Note: the PDK is modified. The flow below ran on IHP SG13G2 with a modified .lib file, in which the cells' delays, pin capacitances and power were randomly rescaled. The results are therefore not those of the original IHP SG13G2. The other PDK files (.lef, .gds, wire RC) are unchanged.

**src/rtl/alu_uart_host_if.sv**
```systemverilog
// Host-side bundle for alu_uart_host: request/operands in,
// serial link to the ALU target and result/status out.
interface alu_uart_host_if #(
    parameter int N_DATA       = 8,
    parameter int NB_OPERATION = 6
);
    logic                    i_tick;
    logic                    i_start;
    logic [N_DATA-1:0]       i_data_a;
    logic [N_DATA-1:0]       i_data_b;
    logic [NB_OPERATION-1:0] i_op;
    logic                    i_rx;
    logic                    o_tx;
    logic                    o_busy;
    logic                    o_done;
    logic [N_DATA-1:0]       o_result;
    logic                    o_error;

    modport master (
        output i_tick, i_start, i_data_a, i_data_b, i_op, i_rx,
        input  o_tx, o_busy, o_done, o_result, o_error
    );

    modport slave (
        input  i_tick, i_start, i_data_a, i_data_b, i_op, i_rx,
        output o_tx, o_busy, o_done, o_result, o_error
    );
endinterface

```
**src/rtl/alu_uart_host.sv**
```systemverilog
// UART host for a remote ALU: sends A, B and opcode as 8N1 frames,
// then waits (with timeout) for a one-byte result frame.
module alu_uart_host #(
    parameter int N_DATA        = 8,
    parameter int NB_OPERATION  = 6,
    parameter int N_OVERSAMPLE  = 16,
    parameter int TIMEOUT_TICKS = 4096
) (
    input  logic          i_clk,
    input  logic          i_rst,
    alu_uart_host_if.slave bus
);
    localparam int TW = $clog2(N_OVERSAMPLE);
    localparam int BW = $clog2(N_DATA + 2);
    localparam int CW = $clog2(TIMEOUT_TICKS + 1);

    localparam logic [TW-1:0] TICK_LAST = TW'(N_OVERSAMPLE - 1);
    localparam logic [TW-1:0] TICK_MID  = TW'(N_OVERSAMPLE / 2 - 1);
    localparam logic [BW-1:0] BIT_DEND  = BW'(N_DATA);
    localparam logic [BW-1:0] BIT_STOP  = BW'(N_DATA + 1);
    localparam logic [CW-1:0] TO_LAST   = CW'(TIMEOUT_TICKS - 1);

    typedef enum logic [2:0] {
        IDLE,
        SEND_A,
        SEND_B,
        SEND_OP,
        WAIT_RES,
        RECV,
        DONE
    } state_t;

    state_t                  state_q, state_d;
    logic [TW-1:0]           tick_q, tick_d;
    logic [BW-1:0]           bit_q, bit_d;
    logic [CW-1:0]           to_q, to_d;
    logic [N_DATA-1:0]       sh_q, sh_d;
    logic [N_DATA-1:0]       b_q, b_d;
    logic [NB_OPERATION-1:0] op_q, op_d;
    logic [N_DATA-1:0]       rsh_q, rsh_d;
    logic [N_DATA-1:0]       res_q, res_d;
    logic                    err_q, err_d;
    logic                    tx_q, tx_d;
    logic                    rx_meta_q, rx_sync_q;

    always_ff @(posedge i_clk or negedge i_rst) begin
        if (!i_rst) begin
            state_q   <= IDLE;
            tick_q    <= '0;
            bit_q     <= '0;
            to_q      <= '0;
            sh_q      <= '0;
            b_q       <= '0;
            op_q      <= '0;
            rsh_q     <= '0;
            res_q     <= '0;
            err_q     <= 1'b0;
            tx_q      <= 1'b1;
            rx_meta_q <= 1'b1;
            rx_sync_q <= 1'b1;
        end else begin
            state_q   <= state_d;
            tick_q    <= tick_d;
            bit_q     <= bit_d;
            to_q      <= to_d;
            sh_q      <= sh_d;
            b_q       <= b_d;
            op_q      <= op_d;
            rsh_q     <= rsh_d;
            res_q     <= res_d;
            err_q     <= err_d;
            tx_q      <= tx_d;
            rx_meta_q <= bus.i_rx;
            rx_sync_q <= rx_meta_q;
        end
    end

    always_comb begin
        state_d = state_q;
        tick_d  = tick_q;
        bit_d   = bit_q;
        to_d    = to_q;
        sh_d    = sh_q;
        b_d     = b_q;
        op_d    = op_q;
        rsh_d   = rsh_q;
        res_d   = res_q;
        err_d   = err_q;
        tx_d    = tx_q;
        unique case (state_q)
            IDLE: begin
                if (bus.i_start) begin
                    state_d = SEND_A;
                    sh_d    = bus.i_data_a;
                    b_d     = bus.i_data_b;
                    op_d    = bus.i_op;
                    tx_d    = 1'b0;
                    tick_d  = '0;
                    bit_d   = '0;
                    to_d    = '0;
                end
            end
            SEND_A, SEND_B, SEND_OP: begin
                if (bus.i_tick) begin
                    if (tick_q != TICK_LAST) begin
                        tick_d = tick_q + 1'b1;
                    end else begin
                        tick_d = '0;
                        if (bit_q < BIT_DEND) begin
                            tx_d  = sh_q[0];
                            sh_d  = sh_q >> 1;
                            bit_d = bit_q + 1'b1;
                        end else if (bit_q == BIT_DEND) begin
                            tx_d  = 1'b1;
                            bit_d = bit_q + 1'b1;
                        end else begin
                            // stop bit done: next start bit follows at once
                            bit_d = '0;
                            tx_d  = 1'b0;
                            if (state_q == SEND_A) begin
                                state_d = SEND_B;
                                sh_d    = b_q;
                            end else if (state_q == SEND_B) begin
                                state_d = SEND_OP;
                                sh_d    = N_DATA'(op_q);
                            end else begin
                                state_d = WAIT_RES;
                                tx_d    = 1'b1;
                                to_d    = '0;
                            end
                        end
                    end
                end
            end
            WAIT_RES: begin
                if (bus.i_tick) begin
                    to_d = to_q + 1'b1;
                    if (!rx_sync_q) begin
                        state_d = RECV;
                        tick_d  = '0;
                        bit_d   = '0;
                    end else if (to_q == TO_LAST) begin
                        state_d = DONE;
                        err_d   = 1'b1;
                    end
                end
            end
            RECV: begin
                if (bus.i_tick) begin
                    if (bit_q == '0) begin
                        // mid start bit: a high line means it was a glitch
                        if (tick_q == TICK_MID) begin
                            tick_d = '0;
                            if (rx_sync_q) begin
                                state_d = WAIT_RES;
                            end else begin
                                bit_d = bit_q + 1'b1;
                            end
                        end else begin
                            tick_d = tick_q + 1'b1;
                        end
                    end else if (tick_q == TICK_LAST) begin
                        tick_d = '0;
                        if (bit_q == BIT_STOP) begin
                            state_d = DONE;
                            err_d   = !rx_sync_q;
                            if (rx_sync_q) begin
                                res_d = rsh_q;
                            end
                        end else begin
                            rsh_d = {rx_sync_q, rsh_q[N_DATA-1:1]};
                            bit_d = bit_q + 1'b1;
                        end
                    end else begin
                        tick_d = tick_q + 1'b1;
                    end
                end
            end
            DONE: begin
                state_d = IDLE;
            end
            default: begin
                state_d = IDLE;
            end
        endcase
    end

    assign bus.o_tx     = tx_q;
    assign bus.o_busy   = (state_q != IDLE);
    assign bus.o_done   = (state_q == DONE);
    assign bus.o_result = res_q;
    assign bus.o_error  = err_q;
endmodule

```
**src/flat_wrapper.sv**
```systemverilog
// flat-port wrapper written by rule: the top's interface ports become plain ports
module alu_uart_host_flat 
#(
    parameter int N_DATA        = 8,
    parameter int NB_OPERATION  = 6,
    parameter int N_OVERSAMPLE  = 16,
    parameter int TIMEOUT_TICKS = 4096
)
  (i_clk, i_rst, bus_i_tick, bus_i_start, bus_i_data_a, bus_i_data_b, bus_i_op, bus_i_rx, bus_o_tx, bus_o_busy, bus_o_done, bus_o_result, bus_o_error);
  alu_uart_host_if #(.N_DATA(N_DATA), .NB_OPERATION(NB_OPERATION)) bus_i ();
  input  logic i_clk;
  input  logic i_rst;
  input wire logic [$bits(bus_i.i_tick)-1:0] bus_i_tick;
  input wire logic [$bits(bus_i.i_start)-1:0] bus_i_start;
  input wire logic [$bits(bus_i.i_data_a)-1:0] bus_i_data_a;
  input wire logic [$bits(bus_i.i_data_b)-1:0] bus_i_data_b;
  input wire logic [$bits(bus_i.i_op)-1:0] bus_i_op;
  input wire logic [$bits(bus_i.i_rx)-1:0] bus_i_rx;
  output wire logic [$bits(bus_i.o_tx)-1:0] bus_o_tx;
  output wire logic [$bits(bus_i.o_busy)-1:0] bus_o_busy;
  output wire logic [$bits(bus_i.o_done)-1:0] bus_o_done;
  output wire logic [$bits(bus_i.o_result)-1:0] bus_o_result;
  output wire logic [$bits(bus_i.o_error)-1:0] bus_o_error;
  assign bus_i.i_tick = bus_i_tick;
  assign bus_i.i_start = bus_i_start;
  assign bus_i.i_data_a = bus_i_data_a;
  assign bus_i.i_data_b = bus_i_data_b;
  assign bus_i.i_op = bus_i_op;
  assign bus_i.i_rx = bus_i_rx;
  assign bus_o_tx = bus_i.o_tx;
  assign bus_o_busy = bus_i.o_busy;
  assign bus_o_done = bus_i.o_done;
  assign bus_o_result = bus_i.o_result;
  assign bus_o_error = bus_i.o_error;
  alu_uart_host #(.N_DATA(N_DATA), .NB_OPERATION(NB_OPERATION), .N_OVERSAMPLE(N_OVERSAMPLE), .TIMEOUT_TICKS(TIMEOUT_TICKS)) u_core (.i_clk(i_clk), .i_rst(i_rst), .bus(bus_i));
endmodule
```
**config.mk**
```make
export PLATFORM = ihp-sg13g2
export DESIGN_NAME = alu_uart_host_flat
export DESIGN_NICKNAME = d
export VERILOG_FILES = /design/src/rtl/alu_uart_host_if.sv /design/src/rtl/alu_uart_host.sv /design/src/flat_wrapper.sv
export SDC_FILE = /design/constraint.sdc
export NUM_CORES = 1
export LEC_CHECK = 0
export ABC_AREA = 1
export BUFFER_PORTS_ARGS = -buffer_cell sg13g2_buf_2
export CAP_MARGIN = 40
export CORE_MARGIN = 20
export CORE_UTILIZATION = 40
export CTS_CLUSTER_DIAMETER = 150
export DETAILED_ROUTE_END_ITERATION = 8
export GPL_TIMING_DRIVEN = 0
export LIB_FILES = /design/modified/sg13g2_stdcell_typ_1p20V_25C.lib
export PLACE_DENSITY_LB_ADDON = 0.08
export RECOVER_POWER = 50
export SLEW_MARGIN = 15
export SYNTH_ARGS = -nofsm -noshare
export SYNTH_HDL_FRONTEND = slang
export SYNTH_SLANG_ARGS = --single-unit
```
**constraint.sdc**
```tcl
create_clock -name i_clk -period 2.9 [get_ports i_clk]
set_clock_uncertainty 0.1 [all_clocks]
set_input_delay 0.145 -clock i_clk [delete_from_list [all_inputs] [get_ports i_clk]]
set_output_delay 0.145 -clock i_clk [all_outputs]
set_load 0.005 [all_outputs]
```
**ihp-sg13g2_excerpts/config.mk**
```make
# Excerpt of ihp-sg13g2/config.mk
# The design's config.mk overrides what is set with ?=.
export DONT_USE_CELLS += \
sg13g2_lgcp_1 \
sg13g2_sighold \
sg13g2_slgcp_1 \
sg13g2_dfrbp_2
export IO_PLACER_V ?= Metal2
export IO_PLACER_H ?= Metal3
export CORE_MARGIN ?= 17.5
export PLACE_DENSITY ?= 0.65
export MIN_ROUTING_LAYER    ?= Metal2
export MAX_ROUTING_LAYER    ?= Metal5
```
**ihp-sg13g2_excerpts/tech.lef**
```lef
# Excerpt of ihp-sg13g2/lef/sg13g2_tech.lef
LAYER Metal2
  TYPE ROUTING ;
  DIRECTION VERTICAL ;
  PITCH 0.48 ;
  WIDTH 0.20 ;
END Metal2
LAYER Metal3
  TYPE ROUTING ;
  DIRECTION HORIZONTAL ;
  PITCH 0.42 ;
  WIDTH 0.20 ;
END Metal3
LAYER Metal4
  TYPE ROUTING ;
  DIRECTION VERTICAL ;
  PITCH 0.48 ;
  WIDTH 0.20 ;
END Metal4
LAYER Metal5
  TYPE ROUTING ;
  DIRECTION HORIZONTAL ;
  PITCH 0.42 ;
  WIDTH 0.20 ;
END Metal5
# Excerpt of ihp-sg13g2/lef/sg13g2_stdcell.lef
SITE CoreSite
  CLASS CORE ;
  SIZE 0.48 BY 3.78 ;
END CoreSite
```
**ihp-sg13g2_excerpts/setRC.tcl**
```tcl
# Excerpt of ihp-sg13g2/setRC.tcl
# Resistance in kohm and capacitance in pF, per um of wire. Final timing uses extracted values instead.
set_layer_rc -layer Metal2 -resistance 2.53519E-03 -capacitance 1.69121E-04
set_layer_rc -layer Metal3 -resistance 1.54329E-03 -capacitance 1.82832E-04
set_layer_rc -layer Metal4 -resistance 6.31424E-04 -capacitance 1.66454E-04
set_layer_rc -layer Metal5 -resistance 6.84051E-04 -capacitance 8.57431E-05
set_wire_rc -signal -resistance 2.07259E-03 -capacitance 1.73072E-04
set_wire_rc -clock -resistance 2.48603E-03 -capacitance 1.44812E-04
```
**ihp-sg13g2_excerpts/modified/cells.lib**
```liberty
/* modified .lib: these are not the original PDK's values */
/* An excerpt, not the whole library; the values are the modified ones that the flow read. It holds,
   for a selection of cell families, the type with the most instances after synthesis of run 1. Some
   cells of the worst setup path after layout of run 1 are included. Delay tables are given for some
   arcs of that path, cut to the rows and columns near its slews and loads. Of an arc's conditions,
   only those that set its delay on the path are kept. Further tables are examples, with their first
   few index points only. Everything else is left out. */
/* /design/modified/sg13g2_stdcell_typ_1p20V_25C.lib (modified) */
library (sg13g2_stdcell_typ_1p20V_25C) {
  delay_model : table_lookup;
  capacitive_load_unit (1,pf);
  leakage_power_unit : "1pW";
  time_unit : "1ns";
  voltage_unit : "1V";
  nom_voltage : 1.2;
  power_lut_template (POWER_7x7ds1) {
    variable_1 : input_transition_time;
    variable_2 : total_output_net_capacitance;
  }
  lu_table_template (TIMING_DELAY_7x7ds1) {
    variable_1 : input_net_transition;
    variable_2 : total_output_net_capacitance;
  }
  power_lut_template (passive_POWER_7x1ds1) {
    variable_1 : input_transition_time;
  }
  cell (sg13g2_a21oi_1) {
    area : 9.072;
    cell_leakage_power : 92.7264;
    pin (Y) {
      direction : "output";
      function : "!((A1*A2)+B1)";
      max_capacitance : 0.3;
      timing () {
        related_pin : "B1";
        timing_sense : negative_unate;
        timing_type : combinational;
        when : "(A1 * !A2)";
        cell_rise (TIMING_DELAY_7x7ds1) {
          index_1 ("0.0186, 0.0966");
          index_2 ("0.001, 0.0234, 0.039");
          values ( \
            "0.0610675, 0.245477, 0.370475", \
            "0.0986344, 0.294104, 0.419444" \
          );
        }
      }
    }
    pin (A1) {
      direction : "input";
      capacitance : 0.0039181;
    }
    pin (A2) {
      direction : "input";
      capacitance : 0.00396434;
    }
    pin (B1) {
      direction : "input";
      capacitance : 0.00374178;
    }
  }
  cell (sg13g2_buf_1) {
    area : 7.2576;
    pin (X) {
      direction : "output";
      function : "A";
      max_capacitance : 0.3;
      timing () {
        related_pin : "A";
        timing_sense : positive_unate;
        timing_type : combinational;
        cell_fall (TIMING_DELAY_7x7ds1) {
          index_1 ("0.0186, 0.0966, 0.174");
          index_2 ("0.039, 0.0648, 0.108");
          values ( \
            "0.187034, 0.26222, 0.387951", \
            "0.231981, 0.307228, 0.432975", \
            "0.260064, 0.335511, 0.461206" \
          );
        }
      }
    }
    pin (A) {
      direction : "input";
      capacitance : 0.00224076;
    }
  }
  cell (sg13g2_buf_4) {
    area : 14.5152;
    cell_leakage_power : 202.412;
    pin (X) {
      direction : "output";
      function : "A";
      max_capacitance : 1.2;
    }
    pin (A) {
      direction : "input";
      capacitance : 0.00366513;
    }
  }
  cell (sg13g2_dfrbpq_1) {
    area : 48.9888;
    cell_leakage_power : 265.468;
    pin (Q) {
      direction : "output";
      function : "IQ";
      max_capacitance : 0.3;
      timing () {
        related_pin : "CLK";
        timing_sense : non_unate;
        timing_type : rising_edge;
        cell_rise (TIMING_DELAY_7x7ds1) {
          index_1 ("0.0186, 0.0966, 0.174");
          index_2 ("0.039, 0.0648");
          values ( \
            "0.444985, 0.565727", \
            "0.509265, 0.629405", \
            "0.552167, 0.672289" \
          );
        }
      }
    }
    pin (CLK) {
      direction : "input";
      capacitance : 0.00362828;
      internal_power () {
        rise_power (passive_POWER_7x1ds1) {
          index_1 ("0.0186, 0.0966");
          values ( \
            "0.0169016, 0.0163106" \
          );
        }
      }
    }
    pin (D) {
      direction : "input";
      capacitance : 0.0018597;
    }
    pin (RESET_B) {
      direction : "input";
      capacitance : 0.00666352;
    }
    ff (IQ,IQN) {
      clear : "RESET_B'";
      clocked_on : "CLK";
      next_state : "D";
    }
  }
  cell (sg13g2_inv_1) {
    area : 5.4432;
    cell_leakage_power : 34.0217;
    pin (Y) {
      direction : "output";
      function : "!(A)";
      max_capacitance : 0.3;
    }
    pin (A) {
      direction : "input";
      capacitance : 0.00306817;
    }
  }
  cell (sg13g2_inv_4) {
    area : 10.8864;
    pin (Y) {
      direction : "output";
      function : "!(A)";
      max_capacitance : 1.2;
      timing () {
        related_pin : "A";
        timing_sense : negative_unate;
        timing_type : combinational;
        cell_rise (TIMING_DELAY_7x7ds1) {
          index_1 ("0.0186, 0.0966, 0.174");
          index_2 ("0.001, 0.0936");
          values ( \
            "0.0177126, 0.0894742", \
            "0.03293, 0.134433", \
            "0.0402492, 0.16996" \
          );
        }
      }
    }
    pin (A) {
      direction : "input";
      capacitance : 0.0120066;
    }
  }
  cell (sg13g2_mux2_1) {
    area : 18.144;
    cell_leakage_power : 177.364;
    pin (X) {
      direction : "output";
      function : "(!S*A0)+(S*A1)";
      max_capacitance : 0.3;
      timing () {
        related_pin : "A0";
        timing_sense : positive_unate;
        timing_type : combinational;
        cell_rise (TIMING_DELAY_7x7ds1) {
          index_1 ("0.0186, 0.0966, 0.174");
          index_2 ("0.001, 0.0234");
          values ( \
            "0.0769849, 0.1458", \
            "0.111591, 0.18073", \
            "0.13514, 0.20515" \
          );
        }
      }
    }
    pin (A0) {
      direction : "input";
      capacitance : 0.00328105;
    }
    pin (A1) {
      direction : "input";
      capacitance : 0.00340384;
    }
    pin (S) {
      direction : "input";
      capacitance : 0.00595937;
    }
  }
  cell (sg13g2_nand2_1) {
    area : 7.2576;
    cell_leakage_power : 39.8103;
    pin (Y) {
      direction : "output";
      function : "!(A*B)";
      max_capacitance : 0.3;
      internal_power () {
        related_pin : "B";
        rise_power (POWER_7x7ds1) {
          index_1 ("0.0186, 0.0966, 0.174");
          index_2 ("0.001, 0.0234");
          values ( \
            "0.00195651, 0.00210449", \
            "0.0018035, 0.00196796", \
            "0.00192019, 0.0019061" \
          );
        }
      }
    }
    pin (A) {
      direction : "input";
      capacitance : 0.00337654;
    }
    pin (B) {
      direction : "input";
      capacitance : 0.0034844;
    }
  }
  cell (sg13g2_nand2_2) {
    area : 10.8864;
    pin (Y) {
      direction : "output";
      function : "!(A*B)";
      max_capacitance : 0.6;
      timing () {
        related_pin : "A";
        timing_sense : negative_unate;
        timing_type : combinational;
        cell_fall (TIMING_DELAY_7x7ds1) {
          index_1 ("0.0186, 0.0966, 0.174");
          index_2 ("0.001, 0.0468, 0.078");
          values ( \
            "0.0266486, 0.123348, 0.187186", \
            "0.0467176, 0.16309, 0.227703", \
            "0.058041, 0.197609, 0.266187" \
          );
        }
      }
    }
    pin (A) {
      direction : "input";
      capacitance : 0.0065422;
    }
    pin (B) {
      direction : "input";
      capacitance : 0.00668436;
    }
  }
  cell (sg13g2_nor2_1) {
    area : 7.2576;
    cell_leakage_power : 67.168;
    pin (Y) {
      direction : "output";
      function : "!(A+B)";
      max_capacitance : 0.3;
      timing () {
        related_pin : "B";
        timing_sense : negative_unate;
        timing_type : combinational;
        cell_fall (TIMING_DELAY_7x7ds1) {
          index_1 ("0.174, 0.3294, 0.6408");
          index_2 ("0.001, 0.0234, 0.039");
          values ( \
            "0.063816, 0.180364, 0.23188", \
            "0.080577, 0.240504, 0.306898", \
            "0.102169, 0.328518, 0.418949" \
          );
        }
      }
    }
    pin (A) {
      direction : "input";
      capacitance : 0.00398329;
    }
    pin (B) {
      direction : "input";
      capacitance : 0.00382397;
    }
  }
  cell (sg13g2_o21ai_1) {
    area : 9.072;
    cell_leakage_power : 101.312;
    pin (Y) {
      direction : "output";
      function : "!((A1+A2)*B1)";
      max_capacitance : 0.3;
      timing () {
        related_pin : "A2";
        timing_sense : negative_unate;
        timing_type : combinational;
        cell_rise (TIMING_DELAY_7x7ds1) {
          index_1 ("0.0966, 0.174, 0.3294, 0.6408");
          index_2 ("0.001, 0.0234");
          values ( \
            "0.0966871, 0.277191", \
            "0.119396, 0.315475", \
            "0.152159, 0.386641", \
            "0.200512, 0.500266" \
          );
        }
      }
      internal_power () {
        related_pin : "B1";
        rise_power (POWER_7x7ds1) {
          index_1 ("0.0186, 0.0966");
          index_2 ("0.001, 0.0234, 0.039");
          values ( \
            "0.00269278, 0.00350936, 0.00349724", \
            "0.00244892, 0.00313407, 0.00319603" \
          );
        }
      }
    }
    pin (A1) {
      direction : "input";
      capacitance : 0.00441673;
    }
    pin (A2) {
      direction : "input";
      capacitance : 0.00437619;
    }
    pin (B1) {
      direction : "input";
      capacitance : 0.00420462;
    }
  }
  cell (sg13g2_xnor2_1) {
    area : 14.5152;
    cell_leakage_power : 140.232;
    pin (Y) {
      direction : "output";
      function : "!(A^B)";
      max_capacitance : 0.3;
      timing () {
        related_pin : "A";
        timing_sense : non_unate;
        timing_type : combinational;
        cell_rise (TIMING_DELAY_7x7ds1) {
          index_1 ("0.0186, 0.0966, 0.174");
          index_2 ("0.001, 0.0234");
          values ( \
            "0.0658193, 0.225562", \
            "0.0991447, 0.264485", \
            "0.119847, 0.298104" \
          );
        }
      }
    }
    pin (A) {
      direction : "input";
      capacitance : 0.00680237;
    }
    pin (B) {
      direction : "input";
      capacitance : 0.00615686;
    }
  }
}
```
The following results are with the modified .lib, not the original.
# Yosys cells after proc, flatten, opt, wreduce, memory -nomap -nowiden
# Index checks and enable logic that the tools add are counted.
classes:
  n_addsub: 3
  n_lt_le_gt_ge: 1
  n_eq_ne: 36
  mux: 71
  bitwise: 2
  n_reduce_logical: 19
ops:
  columns: ["operator", "count"]
  rows:
  - ["$mux W13", 8]
  - ["$mux W4", 19]
  - ["$mux W8", 7]
  - ["$mux W3", 16]
  - ["$pmux W13 S3", 1]
  - ["$pmux W4 S4", 2]
  - ["$ne A2 B2 Y1 const B", 11]
  - ["$reduce_and A6 Y1", 3]
  - ["$pmux W8 S2", 1]
  - ["$mux W1", 14]
  - ["$add A13 B1 Y13 const B", 1]
  - ["$eq A13 B12 Y1 const B", 1]
  - ["$eq A4 B4 Y1 const B", 3]
  - ["$pmux W3 S4", 1]
  - ["$reduce_and A12 Y1", 1]
  - ["$reduce_and A11 Y1", 1]
  - ["$eq A3 B3 Y1 const B", 3]
  - ["$ne A3 B2 Y1 const B", 3]
  - ["$ne A3 B3 Y1 const B", 3]
  - ["$reduce_and A9 Y1", 1]
  - ["$add A4 B1 Y4 const B", 2]
  - ["$ne A2 B1 Y1 const B", 4]
  - ["$reduce_and A8 Y1", 1]
  - ["$eq A3 B2 Y1 const B", 2]
  - ["18 further kinds", 23]
totals:
  reg_bits: 66
  input_bits: 27
  output_inout_bits: 12

# Depth between registers and ports, before layout
# Gate-level depths: netlist of run 1.
depth:
  ltp_word: 8
  depth_mapped: 13

# Least setup slack after synthesis of run 1
# No wires, ideal clock.
synth_timing:
  kind: "flip-flop to flip-flop"
  from: "register u_core.state_q[0]"
  to: "register u_core.to_q[6]"
  setup_ns: 0.226
  arrival_ns: 1.470
  t_required_ns: 2.574
  slack_ns: 1.104
  stages_incl_launch_ff: 13
  n_path_buf: 1
  path_cell_list: "dfrbpq_1 -> nor2_2 -> inv_4 -> nand2_2 -> o21ai_1 -> a21oi_1 -> nand3_1 -> buf_4 -> inv_8 -> nand2_1 -> inv_2 -> nand3_1 -> o21ai_1"
synth_between:
  elab_chain_len: 4
  elab_cells_between_ends: 17
  classes_between: "eq/ne (12); mux (1); reduce/logical (4)"
synth_rtl:
  columns: ["element", "line", "rtl"]
  rows:
  - ["start, declared", "alu_uart_host.sv:33", "state_t state_q, state_d;"]
  - ["start signal, assigned", "alu_uart_host.sv:62", "state_q <= state_d;"]
  - ["$eq A3 B2 Y1, or another cell as far along", "alu_uart_host.sv:90", "unique case (state_q)"]
  - ["$reduce_or A3 Y1", "alu_uart_host.sv:90", null]
  - ["$ne A2 B2 Y1 (no line) / $reduce_bool A3 Y1 (equally long branches)", null, null]
  - ["$reduce_and A9 Y1 (no line)", null, null]
  - ["end signal, assigned", "alu_uart_host.sv:65", "to_q <= to_d;"]
  - ["end, declared", "alu_uart_host.sv:36", "logic [CW-1:0] to_q, to_d;"]
# Parallel ways exist; a longest one is shown, timed or not.
# A chain may end at the register's enable or synchronous reset.

# Final worst setup path of run 1
layout_timing:
  from: "register u_core.state_q[0]"
  to: "register u_core.sh_q[0]"
layout_between:
  elab_chain_len: 7
  elab_cells_between_ends: 18
  classes_between: "eq/ne (8); mux (6); reduce/logical (4)"
layout_rtl:
  columns: ["element", "line", "rtl"]
  rows:
  - ["$eq A3 B1 Y1", "alu_uart_host.sv:90, alu_uart_host.sv:120", null]
  - ["$mux W8", "alu_uart_host.sv:120", "if (state_q == SEND_A) begin"]
  - ["$mux W8", "alu_uart_host.sv:113", "end else if (bit_q == BIT_DEND) begin"]
  - ["$mux W8", "alu_uart_host.sv:109", "if (bit_q < BIT_DEND) begin"]
  - ["$mux W8", "alu_uart_host.sv:105", "if (tick_q != TICK_LAST) begin"]
  - ["$mux W8", "alu_uart_host.sv:104", "if (bus.i_tick) begin"]
  - ["$pmux W8 S2", "alu_uart_host.sv:90", null]
  - ["end signal, assigned", "alu_uart_host.sv:52", "sh_q <= '0;"]
  - ["end signal, assigned", "alu_uart_host.sv:66", "sh_q <= sh_d;"]
  - ["end, declared", "alu_uart_host.sv:37", "logic [N_DATA-1:0] sh_q, sh_d;"]
# Parallel ways exist; a longest one is shown, timed or not. The select of a mux whose other input is x is not followed.

# The excerpt's cells in the synthesized netlist of run 1
synth_cell_usage:
  columns: ["cell_type", "count", "area_um2"]
  rows:
  - ["nand2_1", 77, 558.8]
  - ["dfrbpq_1", 66, 3233.3]
  - ["inv_1", 52, 283.0]
  - ["o21ai_1", 50, 453.6]
  - ["mux2_1", 21, 381.0]
  - ["a21oi_1", 11, 99.8]
  - ["nor2_1", 10, 72.6]
  - ["buf_4", 5, 72.6]
  - ["nand2_2", 5, 54.4]
  - ["inv_4", 2, 21.8]
  - ["buf_1", 2, 14.5]
  - ["xnor2_1", 1, 14.5]
  - ["other types (17)", 90, 925.3]
  - ["all cells", 392, 6185.2]

# Cell delays on the worst setup path of the routed design of run 1
# With extracted wires. A load is pins plus wire; the timer also models wire resistance, so a delay can differ from the table's value at that load.
layout_launch:
  kind: "flip-flop to flip-flop"
  launch_clock_arrival_ns: 0.4490
layout_path_arcs:
  columns: ["cell_type", "arc", "edges", "input_wire_delay_ns", "in_slew_ns", "load_pF", "arc_delay_ns"]
  rows:
  - ["dfrbpq_1", "CLK->Q", "rise->rise", 0.0000, 0.0490, 0.0506, 0.5234]
  - ["nor2_2", "B->Y", "rise->fall", 0.0007, 0.3514, 0.0316, 0.2042]
  - ["inv_4", "A->Y", "fall->rise", 0.0002, 0.1443, 0.0270, 0.0707]
  - ["nand2_2", "A->Y", "rise->fall", 0.0003, 0.0569, 0.0203, 0.0813]
  - ["buf_1", "A->X", "fall->fall", 0.0002, 0.0936, 0.0466, 0.2514]
  - ["o21ai_1", "A2->Y", "fall->rise", 0.0002, 0.1949, 0.0094, 0.1991]
  - ["inv_1", "A->Y", "rise->fall", 0.0000, 0.1595, 0.0129, 0.1061]
  - ["nand3_1", "A->Y", "fall->rise", 0.0000, 0.0782, 0.0043, 0.0530]
  - ["inv_1", "A->Y", "rise->fall", 0.0000, 0.0631, 0.0149, 0.0770]
  - ["nand2_1", "A->Y", "fall->rise", 0.0001, 0.0633, 0.0117, 0.0682]
  - ["buf_8", "A->X", "rise->rise", 0.0002, 0.0664, 0.0224, 0.1146]
  - ["buf_1", "A->X", "rise->rise", 0.0002, 0.0346, 0.0553, 0.2764]
  - ["nor2_1", "B->Y", "rise->fall", 0.0002, 0.3003, 0.0044, 0.1008]
  - ["a21oi_1", "B1->Y", "fall->rise", 0.0000, 0.0761, 0.0026, 0.1029]
layout_capture:
  arrival_ns: 2.6806
  t_required_ns: 3.0284
  slack_ns: 0.3478

The following results are with the modified .lib, not the original.
==> flow_summary.json, run 1 <==
{
  "synth.top_cell.area_share": 0.523,
  "tns_ns": 0,
  "vias": 2781,
  "ys_warn_count": 1,
  "drt-metal2-wl_um": 5800,
  "synth_area_sq_um": 6190,
  "synth-xor-area-share": 0.00235,
  "synth_compound_area_frac": 0.0974,
  "die_x_um": 164,
  "synthFlopType": "dfrbpq_1",
  "maxClockFrequency_mhz": 392,
  "muxShareOfSynthArea": 0.0616,
  "yosys.area.top_type": "dfrbpq_1",
  "synth_comb_area_leader": "simple AND/OR/NAND/NOR gates",
  "slew_headroom": 0.850,
  "arrival_ns": 2.68,
  "die_area_sq_um": 27000,
  "end_kind": "flop",
  "grt-ovfl-total": 0,
  "n_tap_cell": 0,
  "yosysMostFrequentCell": "nand2_1",
  "final_util": 0.509,
  "synthTopCellsByArea": "dfrbpq_1 52%, nand2_1 9.0%, o21ai_1 7.3%",
  "drt_iter0_drc": 74,
  "ys_seq_area_frac": 0.523,
  "remaining_drc_errors": 0,
  "syn2layout_area_growth_pct": 23.3,
  "worst_slew_pin_slew_ns": 0.375,
  "period_share": 0.880,
  "via_per_inst": 5.53,
  "powerDensity_nw_per_um2": 625,
  "synth_cell_types": 29,
  "dp_cells": 448,
  "violations": "max-fanout violations",
  "path_class": "reg -> reg",
  "cts_root_buf": "buf_4",
  "floorplan.initialDensity": 0.413,
  "crit_fanout": 8,
  "setup_viol": 0,
  "maxSlewViolCount": 0,
  "ys_ff_latch": 66,
  "dr_wl_metal4_um": 198,
  "place.gp.congestion": 0.505,
  "drtAntennaViolNets": 0,
  "antenna-diode-count": 0,
  "die_height_um": 164,
  "crit_path_start_kind": "flop",
  "route.metal3.wl_um": 5090,
  "syn_area_per_cell_sq_um": 15.8,
  "gr-usage-all-layers": 0.0611,
  "cts_buffers": 17,
  "rsz0062_at_grt": "false",
  "drive_gt1_frac": 0.173,
  "yosys.area_share.simple": 0.228,
  "hold_path.class": "in -> async",
  "path_clk_slew_ns": 0.05,
  "cap_viol_max_count": 0,
  "power_leakage_nw": 307,
  "yosys-top-cells-count": "77 x nand2_1, 66 x dfrbpq_1, 52 x inv_1",
  "stdcell_count": 503,
  "grt_max_degree": 17,
  "ios": 39,
  "hold_viol_final": 0,
  "topRoutingLayerUsed": "Metal5",
  "clock_sinks": 66,
  "crit_required_ns": 3.03,
  "grt_pass1_wl_um": 18300,
  "clock_latency_ns": 0.46,
  "drv_fanout": 1,
  "synth_cells": 392,
  "cts_tree": "done",
  "rows": 32,
  "dp_hpwl_um": 8330,
  "fin_crit_ns": 2.55,
  "firstDrtPassIters": 4,
  "htree_levels": 4,
  "peakVddDrop_uv": 5140,
  "grt_pass1_vias": 3008,
  "numPortBuffers": 38,
  "status": "finished, violations left",
  "syn_nets": 419,
  "antenna_found_initial": 0,
  "clock_path_buffers": 2,
  "drt_wl_total_um": 11100,
  "core_area_sq_um": 15000,
  "wl_per_cell_um": 22.1,
  "nets": 518
}
==> per-layer routing <==
layer	up-vias	track usage
Metal5	-	0
Metal4	2	0
Metal3	32	0.101
Metal2	1199	0.149
Metal1	1548	-
==> final cells by class <==
cell class                 instances  area (sq um)
fill                             862          7350
inverter                          61           377
buffer                            11           167
clock buffer                      31           595
sequential                        66          3230
timing repair buffer              80           847
multi-input combinational        254          2410
==> flip-flops by register name (all words and copies together) (netlist names), 3 cells and up <==
| register | flops |
|---|---|
| u_core.bus.o_result | 8 |
| u_core.rsh_q | 8 |
| u_core.to_q | 13 |
| u_core.sh_q | 8 |
| u_core.tick_q | 4 |
| u_core.state_q | 3 |
| u_core.b_q | 8 |
| u_core.bit_q | 4 |
| u_core.op_q | 6 |
==> layout by cell type (no fill, tap or decap), types with 10 or more instances in the layout <==
cell type / synthesis / routed
nand3_1: 34 / 34
buf_1: 2 / 31
buf_2: 1 / 28
buf_8: 3 / 19
nand2_1: 77 / 77
nor2_1: 10 / 10
buf_4: 5 / 20
dfrbpq_1: 66 / 66
nand2b_1: 20 / 20
a21oi_1: 11 / 11
mux2_1: 21 / 21
inv_1: 52 / 52
dlygate4sd3_1: 0 / 24
o21ai_1: 50 / 50
==> path summary, 6_finish.rpt <==
path	to	start	slack (ns)	cells after the start
max in group asynchronous	u_core.bus.o_error	i_rst	1.63	4
worst max register to register	u_core.sh_q[0]	u_core.state_q[0]	0.35	13
min in group i_clk	u_core.b_q[3]	bus_i_start	0.16	4
worst max-delay path	u_core.sh_q[0]	u_core.state_q[0]	0.35	13
worst min register to register	u_core.rx_sync_q	u_core.rx_meta_q	0.24	0
worst min-delay path	u_core.tick_q[2]	i_rst	0.16	2
==> timing repair <==
| action | in CTS | in global routing |
|---|---|---|
| hold buffers | 24 | 0 |
| gates resized for setup | 0 | 0 |
| hold endpoints to repair | 24 | 0 |
| setup buffers | 0 | 0 |
==> per-stage QoR <==
stage	total power [mW]	setup slack (ns)	cell area [sq um]	hold WS (ns)
after global routing	4.97	0.0574	7630	0.154
after floorplan	3.32	1.10	6190	0.122
after CTS	4.81	0.330	7650	0.140
after detailed placement	3.58	0.361	6660	0.204
final	4.77	0.348	7630	0.155
after global placement	3.55	0.707	6530	0.202
==> worst max-delay path, stage by stage (launching register included) <==
cell      delay (ns)
dfrbpq_1        0.52
nor2_2          0.20
inv_4           0.07
nand2_2         0.08
buf_1           0.25
o21ai_1         0.20
inv_1           0.11
nand3_1         0.05
inv_1           0.08
nand2_1         0.07
buf_8           0.11
buf_1           0.28
nor2_1          0.10
a21oi_1         0.10
==> kinds of logic (layout without fill, tap and decap cells) <==
kind of cell,Yosys count,count (layout)
and+or+nand+nor,167,167
muxes,21,21
buffers and inverters,72,183
AOI/OAI and AO/OA,65,65
DFF,66,66
xor gates and xnor gates,1,1
==> power breakdown <==
| part | internal [mW] | switching [mW] |
|---|---|---|
| combinational | 0.524 | 0.547 |
| sequential | 2.39 | 0.103 |
| clock | 0.890 | 0.316 |
No activity file was read; power rests on OpenSTA's default activity.
==> run 2: changes to the inputs <==
==> constraint.sdc (replaced) <==
create_clock -name i_clk -period 2.9 [get_ports i_clk]
set_clock_uncertainty 0.1 [all_clocks]
set_input_delay 0.29 -clock i_clk [delete_from_list [all_inputs] [get_ports i_clk]]
set_output_delay 0.29 -clock i_clk [all_outputs]
set_load 0.005 [all_outputs]
The following results are with the modified .lib, not the original.
==> flow_summary.json, run 2 (synthesized netlist as in run 1, its figures left out) <==
{
  "critPathSlowestCell": "dfrbpq_1",
  "grt_pass1_vias": 2939,
  "fin_crit_ns": 2.55,
  "via_per_inst": 5.57,
  "drive_gt1_frac": 0.176,
  "final_common_cell": "nand2_1",
  "wl_per_cell_um": 22.4,
  "path_buf_inv": 6,
  "place.gp.congestion": 0.505,
  "htree_levels": 4,
  "p_seq_frac": 0.523,
  "drtAntennaViolNets": 0,
  "powerDensity_nw_per_um2": 637,
  "clock_latency_ns": 0.46,
  "grt_max_degree": 17,
  "die_height_um": 164,
  "die_area_sq_um": 27000,
  "ios": 39,
  "path_clk_slew_ns": 0.05,
  "cts_resized": 0,
  "final_cell_mix": "77 x nand2_1, 66 x dfrbpq_1, 52 x inv_1, 50 x o21ai_1, 34 x nand3_1",
  "period_share": 0.880,
  "stdcell_count": 494,
  "rows": 32,
  "min_to": "u_core.sh_q[2]",
  "drv_fanout": 1,
  "critPathTopFamily": "buffers and inverters",
  "clock_sinks": 66,
  "largest_reg_flops": 13,
  "slowest_delay_ns": 0.52,
  "die_x_um": 164,
  "drt_wl_total_um": 11000,
  "core_area_sq_um": 15000,
  "cts_buffers": 17,
  "vias": 2752,
  "crit_path_start_kind": "flop",
  "top_register": "u_core.to_q",
  "cts_tree": "done",
  "pre_cts_ws_ns": 0.361,
  "grt_pass1_wl_um": 18100,
  "rsz0062_at_grt": "false",
  "hold_path.class": "in -> reg",
  "crit_fanout": 8,
  "grtUsagemetal3": 0.0999,
  "gr-usage-all-layers": 0.0606,
  "clock_path_buffers": 2,
  "r2r_end": "u_core.sh_q[0]",
  "ff2ff_path_depth": 13,
  "power_leakage_nw": 311,
  "floorplan.initialDensity": 0.413,
  "worstHoldStart": "bus_i_data_a[2]",
  "nets": 509,
  "final_util": 0.499,
  "arrival_ns": 2.68,
  "worst_slew_pin_slew_ns": 0.381,
  "hold_viol_final": 0,
  "startpoint": "u_core.state_q[0]",
  "fin_area_sq_um": 7480,
  "cap_viol_max_count": 0,
  "syn2layout_area_growth_pct": 20.9,
  "setup_viol": 0,
  "path_class": "reg -> reg",
  "setup_ws_ns": 0.348,
  "ff2ff_setup_slack_ns": 0.35,
  "power_mw": 4.76,
  "pwr-share-clk": 0.254,
  "rr_startpoint": "u_core.state_q[0]",
  "tns_ns": 0,
  "grt-ovfl-total": 0,
  "drt_iter0_drc": 100,
  "peakVddDrop_uv": 5140,
  "n_tap_cell": 0,
  "antenna-diode-count": 0,
  "holdWs_ns": 0.0805,
  "dp_cells": 448,
  "p_int_mw": 3.79,
  "p_sw_mw": 0.968,
  "firstDrtPassIters": 4,
  "cp_cell_sequence": "nor2_2 -> inv_4 -> nand2_2 -> buf_1 -> o21ai_1 -> inv_1 -> nand3_1 -> inv_1 -> nand2_1 -> buf_8 -> buf_1 -> nor2_1 -> a21oi_1",
  "grt_busiest_layer": "Metal2",
  "crit_required_ns": 3.03,
  "status": "finished, violations left",
  "switching_share": 0.203,
  "placement.cell_area_sq_um": 6660,
  "slew_headroom": 0.848,
  "end_kind": "flop",
  "maxSlewViolCount": 0,
  "power_frac_comb": 0.223,
  "min_path_cells": 4,
  "dp_hpwl_um": 8330,
  "violations": "max-fanout violations",
  "maxClockFrequency_mhz": 392,
  "remaining_drc_errors": 0,
  "grtUsagemetal4": 0,
  "numPortBuffers": 38,
  "antenna_found_initial": 0,
  "cts_root_buf": "buf_4",
  "grtUsagemetal2": 0.148
}
-- run 2: cell types whose count changed in the layout (fill, tap and decap cells not counted) --
cell,change
dlygate4sd3_1,-9
-- run 2: worst max-delay path by stage --
stage	to	slack, ns	depth (start not counted)
floorplan	u_core.to_q[6]	1.10	12
global placement	u_core.state_q[2]	0.60	1
detailed placement	u_core.sh_q[0]	0.36	13
CTS	u_core.sh_q[0]	0.33	13
global route	u_core.sh_q[0]	0.06	13
finish	u_core.sh_q[0]	0.35	13
-- run 2: tightest hold or removal path: stages --
cell	delay, ns
buf_2	0.07
nand2_1	0.05
nand3_1	0.04
mux2_1	0.09
-- run 2: layout make-up --
class,instances,area [sq um]
Timing Repair Buffer,71,700
Sequential cell,66,3230
Fill cell,874,7500
Inverter,61,377
Clock buffer,31,595
Multi-Input combinational cell,254,2410
Buffer,11,167
-- run 2: power by group through the flow --
stage	combinational [mW]	clock, mW	sequential (mW)
floorplan	0.828	0	2.50
global route	1.18	1.28	2.51
global placement	1.02	0	2.53
detailed placement	1.06	0	2.52
finish	1.06	1.21	2.49
CTS	1.07	1.23	2.50
-- run 2: routing by layer --
layer / vias up / routed length (um)
Metal5: - / 0
Metal4: 2 / 178
Metal3: 38 / 5050
Metal2: 1183 / 5820
Metal1: 1529 / -
-- run 2: timing repair --
item / CTS / global route
hold endpoints to repair: 15 / 0
setup buffers: 0 / 0
endpoints found under the setup margin: 0 / 0
hold buffers: 15 / 0
